$ cat src/rtl/imem_port_arbiter.sv
// imem_port_arbiter
// Arbitrates the single instruction-memory port between the fetch stage and
// the external loader/debug port. The loader has priority, but a saturating
// counter forces one fetch grant after MAX_EXT consecutive loader grants won
// against a waiting fetch. Read data returns one cycle after the grant and is
// tagged for its owner through a registered owner marker.
module imem_port_arbiter #(
    parameter int AW      = 16,
    parameter int DW      = 32,
    parameter int MAX_EXT = 4
) (
    input  logic          clk,
    input  logic          rst,

    input  logic          fetch_req_i,
    input  logic [AW-1:0] fetch_addr_i,
    output logic          fetch_stall_o,
    output logic [DW-1:0] fetch_inst_o,
    output logic          fetch_valid_o,

    input  logic          ext_req_i,
    input  logic          ext_we_i,
    input  logic [AW-1:0] ext_addr_i,
    input  logic [DW-1:0] ext_wdata_i,
    output logic          ext_gnt_o,
    output logic [DW-1:0] ext_rdata_o,
    output logic          ext_rvalid_o,

    output logic [AW-1:0] mem_a_o,
    output logic          mem_w_o,
    output logic [DW-1:0] mem_d_o,
    input  logic [DW-1:0] mem_q_i
);

    localparam int            CW      = $clog2(MAX_EXT + 1);
    localparam logic [CW-1:0] MAX_CNT = CW'(MAX_EXT);

    // Who owns the data coming back from memory in the next cycle.
    typedef enum logic [1:0] {
        OWN_NONE,
        OWN_FETCH,
        OWN_EXT_RD
    } owner_e;

    owner_e        owner_q,     owner_d;
    logic [CW-1:0] ext_cnt_q,   ext_cnt_d;
    logic [AW-1:0] last_addr_q, last_addr_d;

    logic ext_win;
    logic fetch_win;

    // Grant decision: loader first unless it has used up its run against a waiting fetch.
    always_comb begin
        ext_win   = 1'b0;
        fetch_win = 1'b0;
        if (!rst) begin
            ext_win   = ext_req_i && ((ext_cnt_q < MAX_CNT) || !fetch_req_i);
            fetch_win = fetch_req_i && !ext_win;
        end
    end

    // Next-state and memory-port drive; reset forces the port quiet.
    always_comb begin
        // NOTE: every signal gets a default before any branch so no path leaves it unassigned, which would infer a latch.
        owner_d       = OWN_NONE;
        ext_cnt_d     = ext_cnt_q;
        last_addr_d   = last_addr_q;
        ext_gnt_o     = ext_win;
        fetch_stall_o = fetch_req_i && !fetch_win;
        mem_a_o       = last_addr_q;
        mem_w_o       = 1'b0;
        mem_d_o       = ext_wdata_i;

        if (rst) begin
            mem_a_o = '0;
            mem_d_o = '0;
        end else if (ext_win) begin
            mem_a_o     = ext_addr_i;
            mem_w_o     = ext_we_i;
            last_addr_d = ext_addr_i;
            if (!ext_we_i) begin
                owner_d = OWN_EXT_RD;
            end
        end else if (fetch_win) begin
            mem_a_o     = fetch_addr_i;
            last_addr_d = fetch_addr_i;
            owner_d     = OWN_FETCH;
        end

        // The run length only matters while fetch is waiting; any fetch grant
        // or an idle fetch starts a fresh run.
        if (!fetch_req_i || fetch_win) begin
            ext_cnt_d = '0;
        end else if (ext_win && (ext_cnt_q != MAX_CNT)) begin
            ext_cnt_d = ext_cnt_q + 1'b1;
        end
    end

    // State registers with synchronous reset; dropping the owner discards any pending read valid.
    always_ff @(posedge clk) begin
        // NOTE: registers use non-blocking assignments so every flop samples the pre-edge values.
        if (rst) begin
            owner_q     <= OWN_NONE;
            ext_cnt_q   <= '0;
            last_addr_q <= '0;
        end else begin
            owner_q     <= owner_d;
            ext_cnt_q   <= ext_cnt_d;
            last_addr_q <= last_addr_d;
        end
    end

    assign fetch_valid_o = (owner_q == OWN_FETCH);
    assign ext_rvalid_o  = (owner_q == OWN_EXT_RD);
    assign fetch_inst_o  = mem_q_i;
    assign ext_rdata_o   = mem_q_i;

endmodule
$ cat config.mk
export PLATFORM = asap7
export DESIGN_NAME = imem_port_arbiter
export DESIGN_NICKNAME = d
export VERILOG_FILES = /design/src/rtl/imem_port_arbiter.sv
export SDC_FILE = /design/constraint.sdc
export NUM_CORES = 1
export LEC_CHECK = 0
export BUFFER_PORTS_ARGS = -buffer_cell BUFx2_ASAP7_75t_R
export CORE_ASPECT_RATIO = 1.5
export CORE_MARGIN = 0.5
export CORE_UTILIZATION = 30
export CORNER = BC
export CTS_CLUSTER_DIAMETER = 5
export DETAILED_ROUTE_END_ITERATION = 10
export GPL_TIMING_DRIVEN = 1
export MAX_ROUTING_LAYER = M5
export PLACE_DENSITY = 0.79
export SLEW_MARGIN = 5
export SYNTH_ARGS = -nofsm -noshare
export SYNTH_HDL_FRONTEND = slang
export SYNTH_SLANG_ARGS = --single-unit
$ cat constraint.sdc
# times in ps, capacitances in fF
create_clock -name clk -period 184 [get_ports clk]
set_clock_uncertainty 5 [all_clocks]
set_input_delay 9.2 -clock clk [delete_from_list [all_inputs] [get_ports clk]]
set_output_delay 9.2 -clock clk [all_outputs]
set_load 2 [all_outputs]
==> key figures, run 1 <==
STA
  – Max Slew Vio Count: 0
  – Worst slew margin: 82.7%
  – Unrepaired setup endpoints after global routing: yes
  – Final setup TNS: 0 ps
  – Worst slew pin tran: 55.4 ps
  – Fmax: 5480 MHz
  – Tmin final: 183 ps
  – Tcrit/Tclk final: 99.2%
  – Fin. Hold Viols: 0
  – Final setup violation count: 0

Final layout
  – Final non-filler cell total: 379
  – Most frequent cells in the layout: 172 x BUFx2, 34 x AND2x2, 21 x DFFHQNx1
  – Layout area overhead: 48.5%
  – Post-layout nets: 405
  – Diodes inserted: 0
  – Final instance area: 31.6 um^2
  – Commonest non-fill, non-tap cell in the layout: BUFx2
  – Share of cells above drive strength 1: 76.6%

Routing
  – Drt first-iter violations: 27
  – TritonRoute pass-1 iters: 2
  – Total number of vias: 1907
  – ANT nets after route: 0
  – DR DRC count: 0
  – Vias per std cell: 5.03
  – Routed len/inst: 1.37 um
  – Drt total wl: 521 um

Power
  – PwrDens: 13900 nW/um^2
  – Total power: 439 uW
  – Peak VDD IR: 0.00374 V
  – Leakage power: 18.7 nW

Clock network
  – CTS buffer count: 3
  – CTS clk-pin slew, worst paths: 26 ps
  – Clock latency on the worst-skew pair: 34 ps
  – H-tree levels: 1
  – TritonCTS clock tree: built
  – CTS max path bufs: 2
  – Clk sinks: 21
  – CTS Root Cell: BUFx2

Placement
  – Inst Count DP: 318
  – HPWL Detailed: 367 um
  – GP Congestion: 0.585
  – Dpl cell area: 26.9 um^2
  – PortBufs: 121

Global routing
  – First-pass GRT wire length: 807 um
  – Remaining global-route overflow: 0
  – Largest net degree at the start of global routing: 35
  – Overall Global Routing Usage: 9.24%
  – Number of global-route vias before repair: 2023

Flow run
  – Maxcap violations: 0

Critical path
  – Crit Path Class: reg2out
  – Cell Chain, Critical Path: OA21x2 > NOR2x2 > AO22x1 > BUFx2
  – Worst path buffer plus inverter count: 1
  – Critical path's slowest cell: DFFHQNx1
  – WP data arrival: 168 ps
  – Worst path required time: 170 ps
  – Slowest Stage Delay on Critical Path: 42 ps
  – CP Capture Type: primary output
  – Worst-path maximum fanout: 9
  – Largest delay share family, worst path: compound AO/OA/AOI/OAI gates
  – Kind of start point of the critical path: flop

Floorplan
  – DIE WIDTH: 7.88 um
  – Core footprint: 69.8 um^2
  – Die area: 89.1 um^2
  – Die Height: 11.3 um
  – IO Pins: 218
  – Count of standard-cell rows: 38
  – Initial Util: 30.5%

Synthesis
  – Mapped Cells: 192
  – Flops & latches, synth: 21
  – Yosys top cell area share: 28.8%
  – Top cells by area, synth: DFFHQNx1 29%, BUFx2 24%, AND2x2 14%
  – Seq/Total Area, Yosys: 28.8%
  – Netlist cell types: 18
  – Avg Inst Size Synth: 0.111 um^2
  – Synth area leader: DFFHQNx1
  – Syn. warnings: 1
  – Post-Synthesis Cell Area: 21.3 um^2
  – Net Count, Synth: 293

Run status
  – Outcome: completed

Worst hold path
  – Worst min path class: in2reg
-- through the flow --
stage               utilization (%)  hold slack (ps)  worst slack, ps
global route                   45.3             4.30            -4.04
floorplan                         -             7.30             50.2
detailed placement             38.5             13.5             36.3
finish                         45.3             4.17             1.43
CTS                            44.9             1.59             1.43
global placement               38.5             13.5             39.5
-- worst register-to-register path: cells and delay by family, from the launching register on --
kind	cells	stage delay (ps)
AOI/OAI and AO/OA	2	52
and+or+nand+nor	1	23
DFF	1	42
buffers and inverters	1	15
-- registers in the layout, indices dropped and copies added, names as in the netlist --
register and cells:
last_addr_q 16, ext_cnt_q 3, owner_q 2
-- worst paths after layout --
path         depth (start not counted)                      start                        end  slack (ps)
max                                  4  ext_cnt_q[2]$_SDFFE_PP0P_                mem_a_o[15]           1
min                                  5                   ext_we_i      owner_q[1]$_SDFF_PP0_           4
max reg2reg                          4  ext_cnt_q[2]$_SDFFE_PP0P_    last_addr_q[15]$_DFF_P_          41
min reg2reg                          1  ext_cnt_q[2]$_SDFFE_PP0P_  ext_cnt_q[2]$_SDFFE_PP0P_          35
-- kinds of logic (layout without fill, tap and decap cells) --
family | count (synthesis) | count (layout) | share of synthesized area, %
XOR/XNOR | 1 | 1 | 0.754
buffers and inverters | 77 | 186 | 27.6
AO/OA/AOI/OAI | 33 | 33 | 17.4
flip-flops | 21 | 21 | 28.8
AND/OR/NAND/NOR | 60 | 62 | 25.5
-- power breakdown --
| group | switching, mW | total, mW | internal [mW] |
|---|---|---|---|
| logic | 0.0666 | 0.169 | 0.102 |
| clock network | 0.0543 | 0.0835 | 0.0292 |
| registers | 0.00482 | 0.187 | 0.182 |
-- what timing repair did --
item / 4_1_cts / 5_1_grt
gates cloned: 2 / 0
pin swaps: 2 / 3
hold buffers: 52 / 0
endpoints found under the hold margin: 18 / 0
gates resized for setup: 2 / 5
setup buffers: 1 / 2
endpoints found under the setup margin: 16 / 16
-- area by class of cell --
cell class	instances	area, um^2
timing repair buffer	178	13.2
multi-input combinational	96	9.58
fill	354	38.2
tap	76	2.22
sequential	21	6.12
clock buffer	4	0.292
inverter	4	0.204
-- cell usage after synthesis, drive strengths merged --
master and count:
OA21 1, DFFHQN 21, NOR2 20, INV 4, AND2 35, AND3 4
XOR2 1, BUF 73, AND5 1, AO22 16, AO21 16
-- per-layer routing --
layer  GRT usage, %  up-vias  routed length [um]
M2             12.1      814                 156
M4             2.83      183                  53
M3             14.1      132                 233
M5             5.99        0                  78
M1                -      778                   -
M6                -        0                   0
M7                -        -                   0
Power figures use the tool's default switching activity.
==> inputs of run 2 (changes only) <==
Settings changed: CORE_UTILIZATION 30 to 34, PLACE_DENSITY 0.79 to 0.87.
==> key figures, run 2 (synthesis results as in run 1) <==
Final layout
  – Post-layout nets: 405
  – Largest register by flop count: last_addr_q
  – Top flop regs: last_addr_q x16, ext_cnt_q x3, owner_q x2
  – Layout Utilization: 52.4%
  – Share of cells above drive strength 1: 76.9%
  – Diodes inserted: 0
  – Layout area overhead: 48.3%
  – Max reg flops: 16
  – Most frequent cells in the layout: 171 x BUFx2, 34 x AND2x2, 21 x DFFHQNx1
  – Commonest non-fill, non-tap cell in the layout: BUFx2

Critical path
  – Critical path's slowest cell: DFFHQNx1
  – Worst reg2reg path depth: 4
  – Worst path required time: 170 ps
  – Cell Chain, Critical Path: OA21x2 > AND2x4 > AO22x1 > BUFx2
  – Kind of start point of the critical path: flop
  – Slowest Stage Delay on Critical Path: 42 ps
  – Crit Path Class: reg2out
  – CP Capture Type: primary output
  – Worst path buffer plus inverter count: 1
  – R2r endpoint: last_addr_q[5]$_DFF_P_
  – Internal reg-to-reg setup slack: 40 ps
  – WP data arrival: 173 ps
  – Largest delay share family, worst path: compound AO/OA/AOI/OAI gates
  – Critical path depth in cells: 4
  – Worst-path maximum fanout: 10
  – Worst flop-to-flop path startpoint: ext_cnt_q[2]$_SDFFE_PP0P_

Global routing
  – Overall Global Routing Usage: 10.7%
  – Largest net degree at the start of global routing: 33
  – First-pass GRT wire length: 853 um
  – Number of global-route vias before repair: 2014
  – Remaining global-route overflow: 0

Clock network
  – Clock latency on the worst-skew pair: 34 ps
  – CTS Root Cell: BUFx2
  – Clk sinks: 21
  – TritonCTS clock tree: built
  – CTS buffer count: 3
  – CTS clk-pin slew, worst paths: 25 ps
  – CTS max path bufs: 2
  – H-tree levels: 1

STA
  – Fmax: 5350 MHz
  – Worst slew pin tran: 48.8 ps
  – Final WS setup: -2.98 ps
  – Final setup violation count: 9
  – Final setup TNS: -17.1 ps
  – Unrepaired setup endpoints after global routing: yes
  – Max Slew Vio Count: 0
  – Worst slew margin: 84.7%
  – Fin. Hold Viols: 0
  – Tmin final: 187 ps
  – Tcrit/Tclk final: 102%
  – Hold WS: 1.54 ps

Floorplan
  – DIE WIDTH: 7.46 um
  – Initial Util: 35.3%
  – Count of standard-cell rows: 35
  – Die area: 79.7 um^2
  – IO Pins: 218
  – Die Height: 10.7 um
  – Core footprint: 60.2 um^2

Routing
  – ANT nets after route: 0
  – Drt first-iter violations: 43
  – Drt total wl: 541 um
  – Routed len/inst: 1.45 um
  – TritonRoute pass-1 iters: 2
  – DR DRC count: 0
  – Vias per std cell: 5.20
  – Total number of vias: 1939

Worst hold path
  – Worst min path class: in2reg
  – WHS Endpoint: owner_q[1]$_SDFF_PP0_
  – Hold path depth: 3
  – Hold Startpoint: rst

Run status
  – Outcome: finished with violations
  – Violated checks: negative setup slack

Power
  – Peak VDD IR: 0.00344 V
  – PwrDens: 13900 nW/um^2
  – Leakage power: 18.9 nW

Flow run
  – Maxcap violations: 0

Placement
  – PortBufs: 121
  – HPWL Detailed: 384 um
  – GP Congestion: 0.561
-- run 2: cell count changes in the layout (fill, tap and decap cells not counted) --
cell / delta
NOR2x1: -1
BUFx6f: +1
BUFx2: -1
NOR2x2: +1
-- run 2: layout make-up --
class / instances / area (um^2)
Clock buffer: 4 / 0.292
Fill cell: 336 / 28.7
Inverter: 4 / 0.204
Multi-Input combinational cell: 96 / 9.64
Sequential cell: 21 / 6.12
Tap cell: 70 / 2.04
Timing Repair Buffer: 178 / 13.3
-- run 2: routing by layer --
| layer | vias up | share of wire, % | wire length [um] | GRT usage, % |
|---|---|---|---|---|
| M1 | 778 | - | - | - |
| M2 | 839 | 33 | 176 | 14.3 |
| M3 | 141 | 43 | 231 | 15.8 |
| M4 | 181 | 11 | 59 | 4.12 |
| M5 | 0 | 14 | 74 | 6.42 |
| M6 | 0 | 0 | 0 | - |
| M7 | - | 0 | 0 | - |
-- run 2: report_power, final --
group | internal [mW] | total (mW) | switching, mW
clock | 0.0292 | 0.0828 | 0.0536
combinational | 0.103 | 0.169 | 0.0668
sequential | 0.182 | 0.187 | 0.00495
total | 0.314 | 0.439 | 0.125
-- run 2: worst reg2reg max path, delay by kind of cell (launching register included) --
family / cells / stage delay, ps
flip-flops: 1 / 43
buffers and inverters: 1 / 15
AO/OA/AOI/OAI: 2 / 53
AND/OR/NAND/NOR: 1 / 21
-- run 2: through the flow --
stage               std cells  total power [mW]  setup slack, ps  cell area [um^2]
global route              373             0.452            -8.92              31.6
CTS                       373             0.437           -0.341              31.4
finish                    373             0.439            -2.98              31.6
floorplan                 192             0.315             50.2              21.3
detailed placement        312             0.330             33.2              26.7
global placement          312             0.329             36.0              26.7
-- run 2: how the worst max path moves through the flow --
stage | startpoint | to | slack (ps)
finish | ext_cnt_q[2]$_SDFFE_PP0P_ | mem_a_o[5] | -3
global route | ext_cnt_q[2]$_SDFFE_PP0P_ | mem_a_o[1] | -9
CTS | ext_cnt_q[2]$_SDFFE_PP0P_ | mem_a_o[7] | -0.3
detailed placement | fetch_req_i | mem_a_o[5] | 33
global placement | fetch_req_i | mem_a_o[0] | 36
floorplan | ext_cnt_q[2]$_SDFFE_PP0P_ | ext_cnt_q[0]$_SDFFE_PP0P_ | 50
-- run 2: timing repair --
| action | 4_1_cts | 5_1_grt |
|---|---|---|
| gates resized for setup | 2 | 9 |
| hold buffers | 54 | 0 |
| setup buffers | 1 | 0 |
| setup endpoints to repair | 16 | 17 |
| hold endpoints to repair | 21 | 0 |
| gates cloned | 2 | 0 |
| pin swaps | 2 | 1 |
==> inputs of run 3 (changes only) <==
==> constraint.sdc (replaced) <==
# times in ps, capacitances in fF
create_clock -name clk -period 184 [get_ports clk]
set_clock_uncertainty 5 [all_clocks]
set_input_delay 36.8 -clock clk [delete_from_list [all_inputs] [get_ports clk]]
set_output_delay 36.8 -clock clk [all_outputs]
set_load 2 [all_outputs]
==> key figures, run 3 (synthesis results as in run 1) <==
Flow run
  – Maxcap violations: 0

Global routing
  – Number of global-route vias before repair: 1823
  – First-pass GRT wire length: 766 um
  – Remaining global-route overflow: 0
  – Overall Global Routing Usage: 9.52%
  – Largest net degree at the start of global routing: 36

Floorplan
  – Core footprint: 60.2 um^2
  – Die Height: 10.7 um
  – IO Pins: 218
  – Die area: 79.7 um^2
  – Count of standard-cell rows: 35
  – DIE WIDTH: 7.46 um
  – Initial Util: 35.3%

Power
  – Clk network pwr share: 25.6%
  – Internal power: 328 uW
  – Sw frac: 26.9%
  – Sw power: 121 uW
  – Leakage power: 17.2 nW
  – PwrDens: 15800 nW/um^2
  – Peak VDD IR: 0.00432 V
  – Logic pwr share: 32.7%
  – Total power: 448 uW
  – Reg power frac: 41.7%

STA
  – Final setup violation count: 19
  – Unrepaired setup endpoints after global routing: yes
  – Worst slew pin tran: 50.9 ps
  – Tcrit/Tclk final: 114%
  – Final WS setup: -25.9 ps
  – Hold WS: 8.50 ps
  – Max Slew Vio Count: 0
  – Worst slew margin: 84.1%
  – Fmax: 4760 MHz
  – Fin. Hold Viols: 0
  – Tmin final: 210 ps
  – Final setup TNS: -422 ps

Final layout
  – Final non-filler cell total: 323
  – Largest register by flop count: last_addr_q
  – Share of cells above drive strength 1: 72.7%
  – Layout filler cell count: 333
  – Most frequent cells in the layout: 114 x BUFx2, 34 x AND2x2, 21 x DFFHQNx1
  – Post-layout nets: 355
  – Area occupied by multi-input gates: 9.65 um^2
  – Max reg flops: 16
  – Commonest non-fill, non-tap cell in the layout: BUFx2
  – Diodes inserted: 0
  – Final instance area: 28.3 um^2
  – Top flop regs: last_addr_q x16, ext_cnt_q x3, owner_q x2
  – FF+latch area: 6.12 um^2
  – Layout Utilization: 47.1%
  – Layout area overhead: 33.2%

Placement
  – HPWL Detailed: 382 um
  – PortBufs: 121
  – GP Congestion: 0.573
  – Inst Count DP: 315
  – Dpl cell area: 27.0 um^2
  – Place WS: -9.00 ps

Clock network
  – CTS max path bufs: 2
  – TritonCTS clock tree: built
  – Clk sinks: 21
  – Clock latency on the worst-skew pair: 34 ps
  – CTS Root Cell: BUFx2
  – H-tree levels: 1
  – CTS buffer count: 3
  – CTS clk-pin slew, worst paths: 26 ps

Critical path
  – Worst-path maximum fanout: 10
  – CP Launch Point: ext_cnt_q[2]$_SDFFE_PP0P_
  – WP data arrival: 168 ps
  – Worst flop-to-flop path startpoint: ext_cnt_q[2]$_SDFFE_PP0P_
  – Worst reg2reg path depth: 4
  – Worst path required time: 142 ps
  – Kind of start point of the critical path: flop
  – Crit Path Class: reg2out
  – Internal reg-to-reg setup slack: 45 ps
  – CP Capture Type: primary output

Worst hold path
  – Worst min path class: in2reg
  – Hold Startpoint: ext_we_i
  – Hold path depth: 3

Run status
  – Outcome: finished with violations
  – Violated checks: negative setup slack

Routing
  – Routed len/inst: 1.47 um
  – DR DRC count: 0
  – Drt first-iter violations: 31
  – ANT nets after route: 0
  – TritonRoute pass-1 iters: 2
  – M3 routed WL: 192 um
  – Vias per std cell: 5.36
  – Drt total wl: 476 um
  – M2 WL: 158 um
  – WL M4: 51 um
  – Total number of vias: 1730
## run 3: changes by cell type in the layout (fill, tap and decap cells not counted)
cell and delta:
BUFx12 +1, AO22x2 +1, BUFx6f +3, BUFx2 -57, AO22x1 -1, BUFx3 +3
## run 3: layer usage
metal | GRT usage [%] | share of wire, %
M2 | 13.4 | 33
M7 | - | 0
M5 | 6.48 | 15
M6 | - | 0
M3 | 12.8 | 40
M4 | 4.02 | 11
## run 3: power groups by stage
stage          Sequential [mW]  Combinational [mW]  Clock [mW]
2_1_floorplan            0.193               0.121           0
3_3_place_gp             0.194               0.138           0
3_5_place_dp             0.194               0.139           0
4_1_cts                  0.187               0.146       0.116
5_1_grt                  0.188               0.153       0.122
6_report                 0.187               0.147       0.115
## run 3: area by class of cell
type	instances	area share [%]
Timing Repair Buffer	128	34.8
Multi-Input combinational cell	96	34.1
Sequential cell	21	21.6
Tap cell	70	7.20
Clock buffer	4	1.59
Inverter	4	0.720
## run 3: final timing paths
check	endpoint
hold / removal	owner_q[1]$_SDFF_PP0_
setup / recovery	mem_a_o[1]
setup reg to reg	ext_cnt_q[0]$_SDFFE_PP0P_
hold reg to reg	ext_cnt_q[2]$_SDFFE_PP0P_
## run 3: critical path: stages, from the launching register on
cell and delay, ps:
DFFHQNx1 41, OA21x2 30, AND2x4 21, AO22x1 22, BUFx2 17
## run 3: repair_timing
item	in CTS	in global routing
endpoints found under the setup margin	19	19
setup buffers	2	0
pin swaps	5	3
resized for setup	14	3
hold buffers	0	0
cloned	2	0
